The PDK used here is ASAP7 with modified .lib files: the timing, capacitance and power values were changed, while the .lef, .gds and wire RC files are unchanged. All results below are for the modified .lib, and differ from what the original PDK gives.

`config.mk`:
```
export PLATFORM = asap7
export DESIGN_NAME = fft_bin_reader
export DESIGN_NICKNAME = d
export VERILOG_FILES = /design/src/rtl/fft_bin_reader.sv
export SDC_FILE = /design/constraint.sdc
export NUM_CORES = 1
export LEC_CHECK = 0
export BC_NLDM_LIB_FILES = /design/modified/asap7sc7p5t_AO_RVT_FF_nldm_211120.lib /design/modified/asap7sc7p5t_INVBUF_RVT_FF_nldm_220122.lib /design/modified/asap7sc7p5t_OA_RVT_FF_nldm_211120.lib /design/modified/asap7sc7p5t_SIMPLE_RVT_FF_nldm_211120.lib /design/modified/asap7sc7p5t_SEQ_RVT_FF_nldm_220123.lib
export BUFFER_PORTS_ARGS = -buffer_cell BUFx2_ASAP7_75t_R
export CAP_MARGIN = 20
export CELL_PAD_IN_SITES_DETAIL_PLACEMENT = 0
export CELL_PAD_IN_SITES_GLOBAL_PLACEMENT = 1
export CORE_ASPECT_RATIO = 1.25
export CORE_UTILIZATION = 40
export CORNER = BC
export DETAILED_ROUTE_END_ITERATION = 10
export GPL_ROUTABILITY_DRIVEN = 0
export GPL_TIMING_DRIVEN = 0
export PLACE_DENSITY_LB_ADDON = 0.1
export SYNTH_ARGS = -nofsm -noshare
export SYNTH_HDL_FRONTEND = slang
export SYNTH_SLANG_ARGS = --single-unit
```
`constraint.sdc`:
```
# times in ps, capacitances in fF
create_clock -name clk -period 810 [get_ports clk]
set_clock_uncertainty 10 [all_clocks]
set_input_delay 81 -clock clk [delete_from_list [all_inputs] [get_ports clk]]
set_output_delay 81 -clock clk [all_outputs]
set_load 10 [all_outputs]
```
`src/rtl/fft_bin_reader.sv`:
```
`default_nettype none
// ============================================================================
//  Module   : fft_bin_reader
//  Purpose  : Streams FFT bins from the sample RAM (port B) in natural order,
//             undoing bit-reversed storage, as alpha-max-plus-beta-min
//             magnitudes over a valid/ready interface.
//  Revision : 1.0 - initial release
// ============================================================================
module fft_bin_reader #(
    parameter int ADDR_W = 7,
    parameter int DATA_W = 13,
    parameter int N_OUT  = 64,
    parameter int BITREV = 1
) (
    input  logic                  clk,
    input  logic                  rst,
    input  logic                  start,
    output logic                  busy,
    output logic                  done,
    output logic                  ram_en,
    output logic [ADDR_W-1:0]     ram_addr,
    input  logic [2*DATA_W-1:0]   ram_dout,
    output logic                  out_valid,
    input  logic                  out_ready,
    output logic [ADDR_W-1:0]     out_bin,
    output logic [DATA_W-1:0]     out_mag,
    output logic                  out_last
);

    localparam logic [1:0]        c_ST_IDLE  = 2'd0;
    localparam logic [1:0]        c_ST_RUN   = 2'd1;
    localparam logic [1:0]        c_ST_DRAIN = 2'd2;
    localparam logic [ADDR_W-1:0] c_LAST_K   = ADDR_W'(N_OUT - 1);

    logic [1:0]        r_state;
    logic [1:0]        w_state_nxt;
    logic [ADDR_W-1:0] r_rd_k;
    logic              r_inflight;
    logic [ADDR_W-1:0] r_inflight_k;
    logic [ADDR_W-1:0] r_fifo_bin [2];
    logic [DATA_W-1:0] r_fifo_mag [2];
    logic              r_wr_ptr;
    logic              r_rd_ptr;
    logic [1:0]        r_count;
    logic              r_done;

    logic [ADDR_W-1:0] w_rd_addr;
    logic              w_issue;
    logic              w_push;
    logic              w_pop;
    logic [2:0]        w_outstanding;
    logic [ADDR_W-1:0] w_head_bin;
    logic              w_head_last;
    logic [DATA_W-1:0] w_re;
    logic [DATA_W-1:0] w_im;
    logic [DATA_W-1:0] w_abs_re;
    logic [DATA_W-1:0] w_abs_im;
    logic [DATA_W-1:0] w_max;
    logic [DATA_W-1:0] w_min;
    logic [DATA_W-1:0] w_mag;

    // Bin k lives at address bitrev(k) when the FFT left its output scrambled.
    generate
        if (BITREV != 0) begin : g_bitrev
            for (genvar i = 0; i < ADDR_W; i++) begin : g_bit
                assign w_rd_addr[i] = r_rd_k[ADDR_W-1-i];
            end
        end else begin : g_natural
            assign w_rd_addr = r_rd_k;
        end
    endgenerate

    // Magnitude of the word returned by the RAM this cycle. The two's-complement
    // negate of the most negative value yields 2**(DATA_W-1), which is exactly
    // right when the result is read as unsigned.
    assign w_re     = ram_dout[DATA_W-1:0];
    assign w_im     = ram_dout[2*DATA_W-1:DATA_W];
    assign w_abs_re = w_re[DATA_W-1] ? (~w_re + DATA_W'(1)) : w_re;
    assign w_abs_im = w_im[DATA_W-1] ? (~w_im + DATA_W'(1)) : w_im;
    assign w_max    = (w_abs_re > w_abs_im) ? w_abs_re : w_abs_im;
    assign w_min    = (w_abs_re > w_abs_im) ? w_abs_im : w_abs_re;
    assign w_mag    = w_max + (w_min >> 1);

    // FIFO handshake. A pop in this cycle frees a slot in time for a read
    // issued now, which is what sustains one bin per clock with ready high.
    assign w_push        = r_inflight;
    assign w_pop         = out_valid & out_ready;
    assign w_outstanding = 3'(r_count) + 3'(r_inflight) - 3'(w_pop);
    assign w_head_bin    = r_fifo_bin[r_rd_ptr];
    assign w_head_last   = (w_head_bin == c_LAST_K);

    assign busy      = (r_state != c_ST_IDLE);
    assign done      = r_done;
    assign ram_en    = w_issue;
    assign ram_addr  = w_issue ? w_rd_addr : '0;
    assign out_valid = (r_count != 2'd0);
    assign out_bin   = out_valid ? w_head_bin : '0;
    assign out_mag   = out_valid ? r_fifo_mag[r_rd_ptr] : '0;
    assign out_last  = out_valid & w_head_last;

    // Next-state and read-issue decision.
    always_comb begin
        w_state_nxt = r_state;
        w_issue     = 1'b0;
        case (r_state)
            c_ST_IDLE: begin
                if (start) begin
                    w_state_nxt = c_ST_RUN;
                end
            end
            c_ST_RUN: begin
                w_issue = (w_outstanding < 3'd2);
                if (w_issue && (r_rd_k == c_LAST_K)) begin
                    w_state_nxt = c_ST_DRAIN;
                end
            end
            c_ST_DRAIN: begin
                if (w_pop && w_head_last) begin
                    w_state_nxt = c_ST_IDLE;
                end
            end
            default: w_state_nxt = c_ST_IDLE;
        endcase
    end

    // State register, read counter, in-flight tag and done pulse.
    always_ff @(posedge clk) begin
        if (rst) begin
            r_state      <= c_ST_IDLE;
            r_rd_k       <= '0;
            r_inflight   <= 1'b0;
            r_inflight_k <= '0;
            r_done       <= 1'b0;
        end else begin
            r_state      <= w_state_nxt;
            r_inflight   <= w_issue;
            r_done       <= (r_state == c_ST_DRAIN) && w_pop && w_head_last;
            if (w_issue) begin
                r_inflight_k <= r_rd_k;
            end
            if ((r_state == c_ST_IDLE) && start) begin
                r_rd_k <= '0;
            end else if (w_issue && (r_rd_k != c_LAST_K)) begin
                r_rd_k <= r_rd_k + ADDR_W'(1);
            end
        end
    end

    // Two-entry output FIFO holding converted bins tagged with their index.
    always_ff @(posedge clk) begin
        if (rst) begin
            r_wr_ptr <= 1'b0;
            r_rd_ptr <= 1'b0;
            r_count  <= 2'd0;
            for (int i = 0; i < 2; i++) begin
                r_fifo_bin[i] <= '0;
                r_fifo_mag[i] <= '0;
            end
        end else begin
            if (w_push) begin
                r_fifo_bin[r_wr_ptr] <= r_inflight_k;
                r_fifo_mag[r_wr_ptr] <= w_mag;
                r_wr_ptr             <= ~r_wr_ptr;
            end
            if (w_pop) begin
                r_rd_ptr <= ~r_rd_ptr;
            end
            case ({w_push, w_pop})
                2'b10:   r_count <= r_count + 2'd1;
                2'b01:   r_count <= r_count - 2'd1;
                default: r_count <= r_count;
            endcase
        end
    end

endmodule
`default_nettype wire

```
`asap7_excerpts/config.mk`:
```
# Some lines of asap7/config.mk
# A value set with ?= is a default, which the design's own settings replace.
export DONT_USE_CELLS          = *x1p*_ASAP7* *xp*_ASAP7*
export DONT_USE_CELLS          += SDF* ICG*
export IO_PLACER_H             ?= M4
export IO_PLACER_V             ?= M5
export MIN_ROUTING_LAYER       ?= M2
export MIN_CLK_ROUTING_LAYER   ?= M4
export MAX_ROUTING_LAYER       ?= M7
```
`asap7_excerpts/tech.lef`:
```
# Some lines of asap7/lef/asap7_tech_1x_201209.lef
LAYER M2
  TYPE ROUTING ;
  DIRECTION HORIZONTAL ;
  WIDTH 0.018 ;
  PITCH 0.045 0.036 ;
END M2
LAYER M3
  TYPE ROUTING ;
  DIRECTION VERTICAL ;
  PITCH 0.036 ;
  WIDTH 0.018 ;
END M3
LAYER M4
  TYPE ROUTING ;
  DIRECTION HORIZONTAL ;
  PITCH 0.048 ;
  WIDTH 0.024 ;
END M4
LAYER M5
  TYPE ROUTING ;
  DIRECTION VERTICAL ;
  PITCH 0.048 ;
  WIDTH 0.024 ;
END M5
LAYER M6
  TYPE ROUTING ;
  DIRECTION HORIZONTAL ;
  PITCH 0.064 ;
  WIDTH 0.032 ;
END M6
LAYER M7
  TYPE ROUTING ;
  DIRECTION VERTICAL ;
  PITCH 0.064 ;
  WIDTH 0.032 ;
  TYPE ROUTING ;
  DIRECTION VERTICAL ;
END M7
# Some lines of asap7/lef/asap7sc7p5t_28_R_1x_220121a.lef
SITE asap7sc7p5t
  CLASS CORE ;
  SIZE 0.054 BY 0.270 ;
END asap7sc7p5t
```
`asap7_excerpts/setRC.tcl`:
```
# Some lines of asap7/setRC.tcl
# Resistance in kohm and capacitance in fF, per um of wire. Final timing uses extracted values instead.
set_layer_rc -layer M2 -resistance 4.62311E-02 -capacitance 1.84542E-01
set_layer_rc -layer M3 -resistance 3.63251E-02 -capacitance 1.53955E-01
set_layer_rc -layer M4 -resistance 2.03083E-02 -capacitance 1.89434E-01
set_layer_rc -layer M5 -resistance 1.93005E-02 -capacitance 1.71593E-01
set_layer_rc -layer M6 -resistance 1.18619E-02 -capacitance 1.76146E-01
set_layer_rc -layer M7 -resistance 1.25311E-02 -capacitance 1.47030E-01
set_wire_rc -signal -resistance 3.23151E-02 -capacitance 1.73323E-01
set_wire_rc -clock -resistance 5.13971E-02 -capacitance 1.44549E-01
```
`asap7_excerpts/modified/cells.lib`:
```
/* Modified .lib (not the original ASAP7 values) */
/* An excerpt, not the whole library; the values are the modified ones that the flow read. It holds,
   for a selection of cell families, the type with the most total area after synthesis of run 1.
   Some cells of the worst setup path after layout of run 1 are included. Delay tables are given for
   some arcs of that path, cut to the rows and columns near its slews and loads. Where several
   tables fit an arc's edges, the slowest sets its delay; tables that set no delay on this path are
   left out. The other tables are samples, cut to their first index points. All files have the units
   and conditions of the first. Other cells, attributes and tables are omitted. */
/* /design/modified/asap7sc7p5t_AO_RVT_FF_nldm_211120.lib (modified) */
library (asap7sc7p5t_AO_RVT_FF_nldm_211120) {
  delay_model : table_lookup;
  capacitive_load_unit (1,ff);
  leakage_power_unit : "1pW";
  time_unit : "1ps";
  voltage_unit : "1V";
  nom_voltage : 0.77;
  lu_table_template (delay_template_7x7_x1) {
    variable_1 : input_net_transition;
    variable_2 : total_output_net_capacitance;
  }
  cell (AO21x1_ASAP7_75t_R) {
    area : 0.08748;
    leakage_power () {
      value : 153.368;
    }
    pin (Y) {
      direction : output;
      function : "(A1 * A2) + (B)";
    }
    pin (A1) {
      direction : input;
      capacitance : 0.79361;
      rise_capacitance : 0.79361;
      fall_capacitance : 0.782844;
    }
    pin (A2) {
      direction : input;
      capacitance : 0.811741;
      rise_capacitance : 0.811741;
      fall_capacitance : 0.811521;
    }
    pin (B) {
      direction : input;
      capacitance : 0.812113;
      rise_capacitance : 0.802327;
      fall_capacitance : 0.812113;
    }
  }
  cell (AO221x1_ASAP7_75t_R) {
    area : 0.1458;
    pin (Y) {
      direction : output;
      function : "(A1 * A2) + (B1 * B2) + (C)";
      timing () {
        related_pin : "A2";
        timing_sense : positive_unate;
        timing_type : combinational;
        when : "(A1 * B1 * !B2 * !C)";
        cell_fall (delay_template_7x7_x1) {
          index_1 ("10, 20");
          index_2 ("1.44, 2.88, 5.76");
          values ( \
            "13.8377, 16.2236, 20.3692", \
            "14.8508, 17.2336, 21.3792" \
          );
        }
      }
    }
    pin (A1) {
      direction : input;
      capacitance : 0.671229;
      rise_capacitance : 0.661606;
      fall_capacitance : 0.671229;
    }
    pin (A2) {
      direction : input;
      capacitance : 0.627471;
      rise_capacitance : 0.623831;
      fall_capacitance : 0.627471;
    }
    pin (B1) {
      direction : input;
      capacitance : 0.730157;
      rise_capacitance : 0.730139;
      fall_capacitance : 0.730157;
    }
    pin (B2) {
      direction : input;
      capacitance : 0.68811;
      rise_capacitance : 0.68811;
      fall_capacitance : 0.681614;
    }
    pin (C) {
      direction : input;
      capacitance : 0.684047;
      rise_capacitance : 0.674161;
      fall_capacitance : 0.684047;
    }
  }
}
/* /design/modified/asap7sc7p5t_INVBUF_RVT_FF_nldm_220122.lib (modified) */
library (asap7sc7p5t_INVBUF_RVT_FF_nldm_211120) {
  lu_table_template (delay_template_7x7_x1) {
    variable_1 : input_net_transition;
    variable_2 : total_output_net_capacitance;
  }
  cell (BUFx2_ASAP7_75t_R) {
    area : 0.0729;
    leakage_power () {
      value : 171.348;
    }
    pin (Y) {
      direction : output;
      function : "A";
      timing () {
        related_pin : "A";
        timing_sense : positive_unate;
        timing_type : combinational;
        cell_rise (delay_template_7x7_x1) {
          index_1 ("20, 40");
          index_2 ("5.76, 11.52, 23.04");
          values ( \
            "13.8611, 18.438, 27.4423", \
            "16.1015, 20.7221, 29.7303" \
          );
        }
      }
    }
    pin (A) {
      direction : input;
      capacitance : 0.559731;
      rise_capacitance : 0.559731;
      fall_capacitance : 0.559405;
    }
  }
  cell (INVx1_ASAP7_75t_R) {
    area : 0.04374;
    leakage_power () {
      value : 44.0319;
    }
    pin (Y) {
      direction : output;
      function : "!A";
      timing () {
        related_pin : "A";
        timing_sense : negative_unate;
        timing_type : combinational;
        cell_rise (delay_template_7x7_x1) {
          index_1 ("5, 10, 20");
          index_2 ("0.72, 1.44");
          values ( \
            "4.42733, 6.11076", \
            "5.68724, 7.54427", \
            "7.47025, 9.93696" \
          );
        }
      }
    }
    pin (A) {
      direction : input;
      capacitance : 0.581159;
      rise_capacitance : 0.581126;
      fall_capacitance : 0.581159;
    }
  }
}
/* /design/modified/asap7sc7p5t_OA_RVT_FF_nldm_211120.lib (modified) */
library (asap7sc7p5t_OA_RVT_FF_nldm_211120) {
  lu_table_template (delay_template_7x7_x1) {
    variable_1 : input_net_transition;
    variable_2 : total_output_net_capacitance;
  }
  power_lut_template (power_template_7x7_x1) {
    variable_1 : input_transition_time;
    variable_2 : total_output_net_capacitance;
  }
  cell (OA211x2_ASAP7_75t_R) {
    area : 0.11664;
    pin (Y) {
      direction : output;
      function : "(A1 * B * C) + (A2 * B * C)";
      timing () {
        related_pin : "C";
        timing_sense : positive_unate;
        timing_type : combinational;
        when : "(A1 * A2 * B)";
        cell_fall (delay_template_7x7_x1) {
          index_1 ("5, 10, 20");
          index_2 ("2.88, 5.76, 11.52");
          values ( \
            "30.6491, 35.3558, 43.2437", \
            "32.2201, 36.9398, 44.8136", \
            "35.5714, 40.2757, 48.1864" \
          );
        }
      }
    }
    pin (A1) {
      direction : input;
      capacitance : 0.497873;
      rise_capacitance : 0.493708;
      fall_capacitance : 0.497873;
    }
    pin (A2) {
      direction : input;
      capacitance : 0.524785;
      rise_capacitance : 0.524462;
      fall_capacitance : 0.524785;
    }
    pin (B) {
      direction : input;
      capacitance : 0.402056;
      rise_capacitance : 0.402056;
      fall_capacitance : 0.395868;
    }
    pin (C) {
      direction : input;
      capacitance : 0.41148;
      rise_capacitance : 0.41148;
      fall_capacitance : 0.404011;
    }
  }
  cell (OA21x2_ASAP7_75t_R) {
    area : 0.10206;
    leakage_power () {
      value : 137.336;
    }
    pin (Y) {
      direction : output;
      function : "(A1 * B) + (A2 * B)";
      internal_power () {
        related_pin : "B";
        when : "(!A1 * A2)";
        rise_power (power_template_7x7_x1) {
          index_1 ("5, 10");
          index_2 ("1.44, 2.88");
          values ( \
            "0.256476, 0.268345", \
            "0.249507, 0.260588" \
          );
        }
      }
    }
    pin (A1) {
      direction : input;
      capacitance : 0.568888;
      rise_capacitance : 0.56131;
      fall_capacitance : 0.568888;
    }
    pin (A2) {
      direction : input;
      capacitance : 0.596611;
      rise_capacitance : 0.596611;
      fall_capacitance : 0.596547;
    }
    pin (B) {
      direction : input;
      capacitance : 0.585415;
      rise_capacitance : 0.585415;
      fall_capacitance : 0.578912;
    }
  }
}
/* /design/modified/asap7sc7p5t_SIMPLE_RVT_FF_nldm_211120.lib (modified) */
library (asap7sc7p5t_SIMPLE_RVT_FF_nldm_250407) {
  lu_table_template (delay_template_7x7) {
    variable_1 : input_net_transition;
    variable_2 : total_output_net_capacitance;
  }
  power_lut_template (power_template_7x7) {
    variable_1 : input_transition_time;
    variable_2 : total_output_net_capacitance;
  }
  cell (AND2x2_ASAP7_75t_R) {
    area : 0.08748;
    cell_leakage_power : 105.098;
    leakage_power () {
      value : 105.098;
    }
    pin (Y) {
      direction : output;
      function : "(A * B)";
    }
    pin (A) {
      direction : input;
      capacitance : 0.689943;
      rise_capacitance : 0.689943;
      fall_capacitance : 0.676168;
    }
    pin (B) {
      direction : input;
      capacitance : 0.703953;
      rise_capacitance : 0.70289;
      fall_capacitance : 0.703953;
    }
  }
  cell (AND3x1_ASAP7_75t_R) {
    area : 0.08748;
    pin (Y) {
      direction : output;
      function : "(A * B * C)";
      timing () {
        related_pin : "B";
        timing_sense : positive_unate;
        timing_type : combinational;
        cell_fall (delay_template_7x7) {
          index_1 ("10, 20, 40");
          index_2 ("0.72, 1.44");
          values ( \
            "7.24693, 8.36505", \
            "8.79518, 9.94114", \
            "10.9187, 12.1069" \
          );
        }
      }
    }
    pin (A) {
      direction : input;
      capacitance : 0.797053;
      rise_capacitance : 0.795955;
      fall_capacitance : 0.797053;
    }
    pin (B) {
      direction : input;
      capacitance : 0.747185;
      rise_capacitance : 0.747185;
      fall_capacitance : 0.733557;
    }
    pin (C) {
      direction : input;
      capacitance : 0.787409;
      rise_capacitance : 0.787409;
      fall_capacitance : 0.772843;
    }
  }
  cell (FAx1_ASAP7_75t_R) {
    area : 0.20412;
    pin (CON) {
      direction : output;
      function : "(!A * !B) + (!A * !CI) + (!B * !CI)";
      timing () {
        related_pin : "A";
        timing_sense : negative_unate;
        timing_type : combinational;
        when : "(!B * CI)";
        cell_fall (delay_template_7x7) {
          index_1 ("5, 10, 20, 40");
          index_2 ("1.44, 2.88, 5.76");
          values ( \
            "8.418, 11.8969, 18.8119", \
            "9.07143, 12.5571, 19.4803", \
            "10.2685, 13.7574, 20.6918", \
            "12.1204, 15.9556, 23.038" \
          );
        }
      }
    }
    pin (SN) {
      direction : output;
      function : "(A * B * !CI) + (A * !B * CI) + (!A * B * CI) + (!A * !B * !CI)";
    }
    pin (A) {
      direction : input;
      capacitance : 2.16588;
      rise_capacitance : 2.16588;
      fall_capacitance : 2.16388;
    }
    pin (B) {
      direction : input;
      capacitance : 2.3765;
      rise_capacitance : 2.37303;
      fall_capacitance : 2.3765;
    }
    pin (CI) {
      direction : input;
      capacitance : 1.75037;
      rise_capacitance : 1.74798;
      fall_capacitance : 1.75037;
    }
  }
  cell (MAJx2_ASAP7_75t_R) {
    area : 0.13122;
    cell_leakage_power : 156.212;
    leakage_power () {
      value : 156.212;
    }
    pin (Y) {
      direction : output;
      function : "(A * B) + (A * C) + (B * C)";
    }
    pin (A) {
      direction : input;
      capacitance : 0.699694;
      rise_capacitance : 0.699694;
      fall_capacitance : 0.69937;
    }
    pin (B) {
      direction : input;
      capacitance : 1.32574;
      rise_capacitance : 1.31403;
      fall_capacitance : 1.32574;
    }
    pin (C) {
      direction : input;
      capacitance : 1.14168;
      rise_capacitance : 1.13898;
      fall_capacitance : 1.14168;
    }
  }
  cell (NAND2x1_ASAP7_75t_R) {
    area : 0.08748;
    cell_leakage_power : 143.855;
    leakage_power () {
      value : 143.855;
    }
    pin (Y) {
      direction : output;
      function : "(!A) + (!B)";
      timing () {
        related_pin : "A";
        timing_sense : negative_unate;
        timing_type : combinational;
        cell_rise (delay_template_7x7) {
          index_1 ("5, 10");
          index_2 ("5.76, 11.52");
          values ( \
            "13.8418, 23.7128", \
            "14.9505, 24.8334" \
          );
        }
      }
    }
    pin (A) {
      direction : input;
      capacitance : 1.04661;
      rise_capacitance : 1.04661;
      fall_capacitance : 1.01395;
    }
    pin (B) {
      direction : input;
      capacitance : 1.04813;
      rise_capacitance : 1.04657;
      fall_capacitance : 1.04813;
    }
  }
  cell (NOR2x1_ASAP7_75t_R) {
    area : 0.08748;
    cell_leakage_power : 48.1665;
    leakage_power () {
      value : 48.1665;
    }
    pin (Y) {
      direction : output;
      function : "(!A * !B)";
      timing () {
        related_pin : "A";
        timing_sense : negative_unate;
        timing_type : combinational;
        cell_rise (delay_template_7x7) {
          index_1 ("5, 10, 20");
          index_2 ("0.72, 1.44, 2.88");
          values ( \
            "4.05001, 5.1776, 7.38302", \
            "4.77748, 5.94106, 8.15752", \
            "5.7147, 7.10201, 9.56484" \
          );
        }
      }
    }
    pin (A) {
      direction : input;
      capacitance : 1.19838;
      rise_capacitance : 1.15803;
      fall_capacitance : 1.19838;
    }
    pin (B) {
      direction : input;
      capacitance : 1.21461;
      rise_capacitance : 1.21461;
      fall_capacitance : 1.21245;
    }
  }
  cell (OR3x1_ASAP7_75t_R) {
    area : 0.08748;
    cell_leakage_power : 131.052;
    leakage_power () {
      value : 131.052;
    }
    pin (Y) {
      direction : output;
      function : "(A) + (B) + (C)";
      timing () {
        related_pin : "B";
        timing_sense : positive_unate;
        timing_type : combinational;
        cell_fall (delay_template_7x7) {
          index_1 ("10, 20, 40");
          index_2 ("1.44, 2.88");
          values ( \
            "21.691, 25.7314", \
            "23.779, 27.8281", \
            "27.1959, 31.3776" \
          );
        }
      }
    }
    pin (A) {
      direction : input;
      capacitance : 0.575252;
      rise_capacitance : 0.575252;
      fall_capacitance : 0.574171;
    }
    pin (B) {
      direction : input;
      capacitance : 0.539605;
      rise_capacitance : 0.529285;
      fall_capacitance : 0.539605;
    }
    pin (C) {
      direction : input;
      capacitance : 0.568716;
      rise_capacitance : 0.557183;
      fall_capacitance : 0.568716;
    }
  }
  cell (XNOR2x1_ASAP7_75t_R) {
    area : 0.17496;
    pin (Y) {
      direction : output;
      function : "(A * B) + (!A * !B)";
      timing () {
        related_pin : "B";
        timing_sense : positive_unate;
        timing_type : combinational;
        when : "A";
        cell_fall (delay_template_7x7) {
          index_1 ("10, 20, 40");
          index_2 ("5.76, 11.52");
          values ( \
            "18.9928, 27.7091", \
            "21.2343, 29.9439", \
            "24.5164, 33.2332" \
          );
        }
      }
    }
    pin (A) {
      direction : input;
      capacitance : 1.84934;
      rise_capacitance : 1.80024;
      fall_capacitance : 1.84934;
    }
    pin (B) {
      direction : input;
      capacitance : 1.86916;
      rise_capacitance : 1.85345;
      fall_capacitance : 1.86916;
    }
  }
  cell (XNOR2x2_ASAP7_75t_R) {
    area : 0.16038;
    cell_leakage_power : 154.365;
    leakage_power () {
      value : 154.365;
    }
    pin (Y) {
      direction : output;
      function : "(A * B) + (!A * !B)";
      internal_power () {
        related_pin : "B";
        rise_power (power_template_7x7) {
          index_1 ("5, 10");
          index_2 ("1.44, 2.88");
          values ( \
            "1.97314, 2.00428", \
            "1.95429, 1.98357" \
          );
        }
      }
    }
    pin (A) {
      direction : input;
      capacitance : 1.19046;
      rise_capacitance : 1.18341;
      fall_capacitance : 1.19046;
    }
    pin (B) {
      direction : input;
      capacitance : 1.11577;
      rise_capacitance : 1.11577;
      fall_capacitance : 1.01004;
    }
  }
}
/* /design/modified/asap7sc7p5t_SEQ_RVT_FF_nldm_220123.lib (modified) */
library (asap7sc7p5t_SEQ_RVT_FF_nldm_220123) {
  lu_table_template (delay_template_7x7) {
    variable_1 : input_net_transition;
    variable_2 : total_output_net_capacitance;
  }
  power_lut_template (passive_power_template_7x1) {
    variable_1 : input_transition_time;
  }
  cell (DFFHQNx1_ASAP7_75t_R) {
    area : 0.2916;
    leakage_power () {
      value : 197.414;
    }
    pin (QN) {
      direction : output;
      function : "IQN";
      timing () {
        related_pin : "CLK";
        timing_sense : non_unate;
        timing_type : rising_edge;
        cell_rise (delay_template_7x7) {
          index_1 ("5, 10, 20");
          index_2 ("0.72, 1.44");
          values ( \
            "22.2782, 24.4769", \
            "23.3163, 25.4887", \
            "25.0085, 27.2085" \
          );
        }
      }
    }
    pin (CLK) {
      direction : input;
      capacitance : 0.689053;
      rise_capacitance : 0.683033;
      fall_capacitance : 0.689053;
      internal_power () {
        when : "(!D * !QN)";
        fall_power (passive_power_template_7x1) {
          index_1 ("5, 10, 20");
          values ( \
            "0.963518, 0.955741, 0.948819" \
          );
        }
      }
    }
    pin (D) {
      direction : input;
      capacitance : 0.820182;
      rise_capacitance : 0.820182;
      fall_capacitance : 0.817418;
    }
    ff (IQN,IQNN) {
      clocked_on : "CLK";
      next_state : "!D";
    }
  }
}
```
# results with the modified .lib
==> The excerpt's cells in the synthesized netlist of run 1 <==
{ "synth_cell_usage": {"columns": ["lib_cell", "n", "area_um2"], "rows": [
  ["DFFHQNx1", 63, 18.371],
  ["XNOR2x2", 38, 6.094],
  ["OA21x2", 43, 4.389],
  ["NAND2x1", 44, 3.849],
  ["OR3x1", 44, 3.849],
  ["OA211x2", 32, 3.732],
  ["AO21x1", 37, 3.237],
  ["AND2x2", 35, 3.062],
  ["INVx1", 61, 2.668],
  ["BUFx2", 34, 2.479],
  ["AND3x1", 26, 2.274],
  ["NOR2x1", 23, 2.012],
  ["MAJx2", 6, 0.787],
  ["AO221x1", 5, 0.729],
  ["XNOR2x1", 4, 0.700],
  ["FAx1", 1, 0.204],
  ["types not in the excerpt (23)", 161, 21.374],
  ["all cells", 657, 79.811]
]} }

==> Worst setup path after layout of run 1, arc by arc <==
Loads are pin plus wire capacitance. Wire resistance can move a delay away from a plain table lookup.
{ "layout_path_start": {"path_kind": "input to register", "input_arrival_ps": 81.0} }
{ "layout_arcs": {"columns": ["lib_cell", "pins", "edges", "input_wire_delay_ps", "input_slew_ps", "fanout", "load_fF", "cell_delay_ps"], "rows": [
  ["BUFx2", "A->Y", "fall->fall", 0.0, 0.1, 3, 2.56, 7.9],
  ["OR4x1", "D->Y", "fall->fall", 0.1, 5.9, 1, 0.79, 24.6],
  ["BUFx3", "A->Y", "fall->fall", 0.1, 9.7, 8, 7.54, 10.2],
  ["OA21x2", "A2->Y", "fall->fall", 2.5, 12.9, 2, 3.18, 22.4],
  ["XNOR2x1", "B->Y", "fall->fall", 0.2, 12.9, 5, 7.37, 21.2],
  ["XNOR2x1", "A->Y", "fall->fall", 1.3, 30.1, 1, 0.49, 14.0],
  ["OA211x2", "B->Y", "fall->fall", 0.0, 7.5, 2, 1.86, 27.7],
  ["OA211x2", "C->Y", "fall->fall", 0.1, 12.6, 3, 3.75, 34.2],
  ["AO221x1", "A2->Y", "fall->fall", 0.7, 18.1, 1, 1.44, 14.6],
  ["BUFx3", "A->Y", "fall->fall", 0.2, 7.1, 7, 5.47, 9.8],
  ["NAND2x1", "A->Y", "fall->rise", 0.3, 7.7, 7, 6.76, 15.3],
  ["BUFx2", "A->Y", "rise->rise", 2.0, 31.5, 10, 10.36, 17.8],
  ["BUFx2", "A->Y", "rise->rise", 0.5, 21.9, 10, 11.42, 16.8],
  ["OR3x1", "C->Y", "rise->rise", 4.1, 26.6, 1, 0.67, 14.8],
  ["OA21x2", "B->Y", "rise->rise", 0.0, 6.6, 1, 2.21, 18.2],
  ["FAx1", "A->CON", "rise->fall", 0.1, 11.3, 4, 3.66, 14.4],
  ["OA211x2", "A1->Y", "fall->fall", 0.5, 25.8, 2, 2.29, 28.8],
  ["OR3x1", "B->Y", "fall->fall", 0.2, 13.8, 2, 2.56, 25.5],
  ["AND3x1", "B->Y", "fall->fall", 0.2, 17.1, 2, 1.22, 9.1],
  ["OA21x2", "A2->Y", "fall->fall", 0.1, 5.0, 1, 1.27, 16.9],
  ["XOR2x2", "B->Y", "fall->fall", 0.1, 7.8, 2, 2.30, 15.7],
  ["OAI22x1", "B2->Y", "fall->rise", 0.1, 8.1, 1, 0.89, 10.7]
]} }
{ "layout_path_end": {"arrival_ps": 485.1, "required_ps": 818.6, "setup_slack_ps": 333.5} }

# results with the modified .lib
==> run_results.csv, run 1 <==
group,metric,value,unit
place,io_buffer_count,58,
clock_tree,holdBufCountCts,0,
sta,fmaxAchievable,2.10,GHz
clock_tree,cts_buffers,9,
layout,final_cell_mix,"92 x BUFx2, 63 x DFFHQNx1, 61 x INVx1, 44 x OR3x1, 44 x NAND2x1",
clock_tree,ctsLongestPathBuffers,2,
floorplanning,io_pins,62,
synth,ys_ff_latch,63,
place,placed_area,87.4,um2
drt,ant_nets,0,
clock_tree,cts_root_buf,"BUFx4",
layout,drive_gt1_share,44.0,%
layout,layout_commonest_cell,"BUFx2",
worst_setup_path,endpoint_kind,"flop",
worst_setup_path,crit_type,"input pin to flop",
pwr,powerDensity,6340,nW/um2
synth,ys_warn_count,1,
drt,routedWlPerCell,2.09,um
worst_setup_path,crit_required,819,ps
floorplanning,die_x,14.6,um
drt,first_iter_violations,73,
sta,worst_slack,333,ps
sta,worst_pin_slew,43.6,ps
status,outcome,"finished clean",
sta,slew_headroom,86.4,%
synth,syn_area,79.8,um2
clock_tree,htree_levels,3,
global_routing,track_usage,8.30,%
pwr,peakVddDrop,1.69,mV
floorplanning,die_height,17.8,um
floorplanning,rows,58,
place,pre_cts_ws,306,ps
worst_setup_path,cp.arrival,485,ps
synth,syn_inst,657,
clock_tree,cts.clk_slew.worst_paths,11,ps
clock_tree,cts_tree,"built",
global_routing,grt_max_degree,11,
layout,syn2layout_area_growth,11.9,%
flow_run,cap_viol_max_count,0,
clock_tree,clock_sinks,63,
worst_setup_path,crit_chain,"BUFx2, OR4x1, BUFx3, OA21x2, XNOR2x1, XNOR2x1, OA211x2, OA211x2, AO221x1, BUFx3, NAND2x1, BUFx2, BUFx2, OR3x1, OA21x2, FAx1, OA211x2, OR3x1, AND3x1, OA21x2, XOR2x2, OAI22x1",
synth,avgSynthCellArea,0.121,um2
synth,synth_cell_types,39,
drt,drt_first_pass_iters,4,
pwr,p_leak,0.0840,uW
layout,antenna_cells,0,
floorplanning,start_util,40.5,%
synth,syn-num-nets,688,
worst_setup_path,worstSetupStartpointType,"input pin",
drt,drcViolationCount,0,
sta,hold_ws,16.2,ps
sta,rsz0062_at_grt,"no",
sta,finalSetupTns,0,ps
clock_tree,clk_latency,27,ps
clock_tree,cts_setup_buffers,0,
floorplanning,die_area,260,um2
synth,ys_seq_area_share,23.0,%
clock_tree,cts_resized,0,
layout,nFillCells,1069,
global_routing,overflow,0,
sta,fin_crit_sh,58.8,%
floorplanning,core,197,um2
layout,final_nets,757,
sta,hold_violations,0,
worst_setup_path,path_max_fanout,10,
sta,final_max_slew_viol_count,0,
drt,vias_per_cell,6.99,
drt,via_count,5912,
worst_setup_path,cp_slowest_cell,"OA211x2",
sta,report.final.setup_viol,0,
min_path,min_path_type,"flop to flop",
global_routing,grt_pass1_wl,2.79,mm
worst_setup_path,worst_path_largest_cell_delay,34,ps
global_routing,grt_pass1_vias,5761,
place,dp_hpwl,1.48,mm
layout,fin_area,89.3,um2
sta,min_period,477,ps
drt,finalWirelength,1.77,mm
==> flip-flops by register name, summed over array words and instances (netlist names), 2 cells and up, named ones only <==
name,cells
r_inflight_k,7
r_rd_k,7
r_count,2
r_state,2
r_fifo_mag,26
r_fifo_bin,14
==> cells by family (layout without fill, tap and decap cells) <==
logic type | count (synthesis) | count (layout) | share of synthesized area [%]
simple gates | 227 | 227 | 26.1
flops | 63 | 63 | 23.0
buf+inv | 101 | 174 | 7.18
fa+ha+maj | 7 | 7 | 1.24
compound gates | 198 | 198 | 30.1
xor+xnor | 61 | 61 | 12.3
==> final cells by class <==
class                      instances  area [um2]  area share, %
multi-input combinational        493        55.7           62.4
sequential                        63        18.4           20.6
timing repair buffer              58        4.23           4.74
tap                              116        3.38           3.79
buffer                            40        3.06           3.43
inverter                          61        2.67           2.99
clock buffer                      11        1.27           1.42
clock inverter                     4       0.583          0.653
==> routing by layer <==
layer | wire length (um) | track usage (%) | vias to the layer above
M3 | 1050 | 21.0 | 173
M6 | 0 | 0 | 0
M2 | 610 | 14.9 | 3247
M1 | - | - | 2456
M5 | 38 | 1.94 | 0
M7 | 0 | 0 | -
M4 | 71 | 1.55 | 36
==> metrics by stage <==
stage                     total power, uW  utilization, %  std cells
final                                 566            45.3        846
after global routing                  581            45.3        846
after CTS                             568            45.3        846
after detailed placement              454            44.4        831
after global placement                452            44.4        831
after floorplan                       424               -        657
==> cells in the mapped netlist <==
library cell	count	share of area (%)
AND2x2	35	3.8
AND3x1	26	2.8
AND4x1	12	1.5
AND5x1	1	0.15
AO211x2	1	0.29
AO21x1	37	4.1
AO221x1	5	0.91
AO22x1	8	1.3
AO31x2	3	0.88
AO32x1	4	0.58
AO33x2	1	0.18
AOI211x1	3	0.66
AOI21x1	12	1.8
AOI221x1	2	0.51
BUFx2	34	3.1
BUFx3	5	0.55
BUFx6f	1	0.18
DFFHQNx1	63	23
FAx1	1	0.26
INVx1	61	3.3
MAJx2	6	0.99
NAND2x1	44	4.8
NAND3x1	5	1.0
NOR2x1	23	2.5
NOR3x1	1	0.20
OA211x2	32	4.7
OA21x2	43	5.5
OA22x2	2	0.37
OA31x2	10	2.7
OA33x2	1	0.18
OAI21x1	20	2.9
OAI22x1	14	2.6
OR2x2	17	1.9
OR3x1	44	4.8
OR4x1	13	1.7
OR5x1	6	0.88
XNOR2x1	4	0.88
XNOR2x2	38	7.6
XOR2x2	19	3.8
==> worst paths after layout <==
kind,from,end,slack [ps],depth (start not counted)
min,r_fifo_mag[0][3],r_fifo_mag[0][3],16,1
max,ram_dout[2],r_fifo_mag[0][6],333,22
max reg2reg,r_inflight,r_rd_k[5],613,10
min reg2reg,r_fifo_mag[0][3],r_fifo_mag[0][3],16,1
==> report_power, final <==
| part | internal [uW] | total (uW) | switching [uW] |
|---|---|---|---|
| Sequential | 166 | 170 | 4.03 |
| Clock | 65.9 | 118 | 52.6 |
| Combinational | 156 | 277 | 121 |
==> worst max-delay path: cells and delay by family <==
family / cells / cell delay, ps
AOI/OAI and AO/OA: 8 / 173
and+or+nand+nor: 5 / 89
buffers and inverters: 5 / 62
xor gates and xnor gates: 3 / 51
adders and majority gates: 1 / 14
Note: power is estimated with default switching activity, not from simulation.
==> run 2: changes to the inputs <==
Clock period 810 ps to 435 ps, I/O delays scaled along.
# results with the modified .lib
==> run 2 against run 1 <==
  * Largest cell class unchanged
  * Core utilization grew 0.081 points
  * Via count shrank 0.34%
  * Critical path depth is the same
  * Die area is the same
  * Combinational power grew 87%
  * First-iteration DRC count grew 22%
  * Sequential power grew 86%
  * Global-route usage is the same
  * Highest routed layer unchanged
  * Critical path type unchanged
  * Setup slack lost 320 ps
==> run_results.csv, run 2 (synthesis results as in run 1) <==
group,metric,value,unit
sta,min_period,422,ps
floorplanning,die_x,14.6,um
global_routing,grt_pass1_vias,5764,
clock_tree,clock_sinks,63,
drt,finalWirelength,1.77,mm
place,placed_area,87.4,um2
floorplanning,io_pins,62,
layout,final_nets,758,
status,outcome,"finished clean",
clock_tree,ctsLongestPathBuffers,2,
sta,report.final.setup_viol,0,
sta,worst_pin_slew,40.3,ps
worst_setup_path,r2r_end,"r_rd_k[5]",
clock_tree,holdBufCountCts,0,
clock_tree,cts_root_buf,"BUFx4",
pwr,power_frac_clock,20.9,%
drt,via_count,5892,
worst_setup_path,r2r_setup_slack,238,ps
worst_setup_path,critPathCapture,"r_fifo_mag[0][6]",
drt,ant_nets,0,
drt,drt_first_pass_iters,4,
worst_setup_path,crit_required,443,ps
pwr,p_leak,0.0843,uW
layout,reg_top3,"r_fifo_mag x26, r_fifo_bin x14",
pwr,p_sw,332,uW
floorplanning,core,197,um2
sta,rsz0062_at_grt,"no",
worst_setup_path,endpoint_kind,"flop",
pwr,swShare,31.4,%
flow_run,cap_viol_max_count,0,
clock_tree,clk_latency,27,ps
clock_tree,cts.clk_slew.worst_paths,11,ps
sta,hold_violations,0,
place,dp_hpwl,1.48,mm
sta,fin_crit_sh,97.0,%
layout,drive_gt1_share,44.2,%
worst_setup_path,crit_type,"input pin to flop",
clock_tree,htree_levels,3,
place,io_buffer_count,58,
pwr,powerDensity,11800,nW/um2
floorplanning,start_util,40.5,%
worst_setup_path,cp.arrival,430,ps
layout,regMostFlops,"r_fifo_mag",
drt,vias_per_cell,6.96,
pwr,p_comb_share,49.1,%
floorplanning,rows,58,
clock_tree,cts_tree,"built",
layout,fin_area,89.4,um2
pwr,peakVddDrop,3.16,mV
worst_setup_path,path_max_fanout,10,
worst_setup_path,r2r_start,"r_inflight",
layout,syn2layout_area_growth,12.1,%
floorplanning,die_height,17.8,um
clock_tree,cts_buffers,9,
layout,layout_commonest_cell,"BUFx2",
pwr,p_int,724,uW
pwr,seqPwrFrac,29.9,%
min_path,min_path_type,"flop to flop",
drt,drcViolationCount,0,
layout,final_cells,847,
worst_setup_path,reg2regPathDepth,10,
sta,final_max_slew_viol_count,0,
global_routing,grt_max_degree,11,
sta,slew_headroom,87.4,%
drt,first_iter_violations,89,
layout,antenna_cells,0,
worst_setup_path,worstSetupStartpointType,"input pin",
drt,routedWlPerCell,2.09,um
floorplanning,die_area,260,um2
global_routing,track_usage,8.30,%
place,dp.cells,831,
layout,final_cell_mix,"91 x BUFx2, 63 x DFFHQNx1, 61 x INVx1, 44 x OR3x1",
sta,fmaxAchievable,2.37,GHz
global_routing,overflow,0,
global_routing,grt_pass1_wl,2.79,mm
layout,largest_reg_flops,26,
worst_setup_path,crit_start,"ram_dout[16]",
[run 2: what timing repair did]
item / CTS / global route
setup endpoints to repair: 2 / 4
setup buffers: 1 / 0
cloned: 0 / 0
hold endpoints to repair: 0 / 0
resized for setup: 0 / 2
pin swaps: 1 / 0
[run 2: worst min path at each step]
stage / cells after the start / slack (ps) / start / end
floorplan: 1 / 15 / r_state[1] / r_state[0]
global placement: 1 / 16 / r_state[1] / r_state[0]
detailed placement: 1 / 16 / r_fifo_mag[0][3] / r_fifo_mag[0][3]
CTS: 1 / 16 / r_fifo_mag[0][8] / r_fifo_mag[0][8]
global route: 1 / 17 / r_fifo_mag[0][4] / r_fifo_mag[0][4]
finish: 1 / 16 / r_fifo_mag[0][6] / r_fifo_mag[0][6]
[run 2: metal layers]
metal  up-vias  track usage, %  wire length, um
M7           -               0                0
M2        3215            14.9              608
M4          37            1.55               79
M3         183            21.0             1040
M6           0               0                0
M1        2457               -                -
M5           0            1.94               38
[run 2: critical path: stages]
cell and delay [ps]:
BUFx2 8, OR4x1 24, BUFx3 11, OA31x2 18, XNOR2x2 21, OA211x2 34, OA21x2 19, OA31x2 22
AO221x1 15, BUFx3 10, NAND2x2 10, BUFx3 13, BUFx2 16, OR3x1 15, OA21x2 18, FAx1 14
OA211x2 29, OR3x1 25, AND3x1 9, OA21x2 17, XOR2x2 16, OAI22x1 11
[run 2: power by group through the flow]
stage	Sequential, uW	Clock [uW]	Combinational [uW]
2_1_floorplan	324	0	466
3_3_place_gp	325	0	517
3_5_place_dp	325	0	520
4_1_cts	316	222	521
5_1_grt	316	229	537
6_report	316	221	518
[run 2: area by class of cell]
cell class | count | area, um2
buffer | 40 | 3.08
clock buffer | 11 | 1.27
clock inverter | 4 | 0.583
fill | 1071 | 108
inverter | 61 | 2.67
multi-input combinational | 493 | 55.8
sequential | 63 | 18.4
tap | 116 | 3.38
timing repair buffer | 59 | 4.32
[run 2: through the flow]
stage	util (%)	total power (uW)	setup WS, ps	TNS [ps]	hold WS (ps)
6_report	45.4	1060	12.9	0	16.2
3_5_place_dp	44.4	844	-31.2	-207	16.2
3_3_place_gp	44.4	842	-31.1	-198	16.0
4_1_cts	45.4	1060	4.09	0	16.3
5_1_grt	45.4	1080	1.83	0	16.9
2_1_floorplan	-	790	5.50	0	15.3
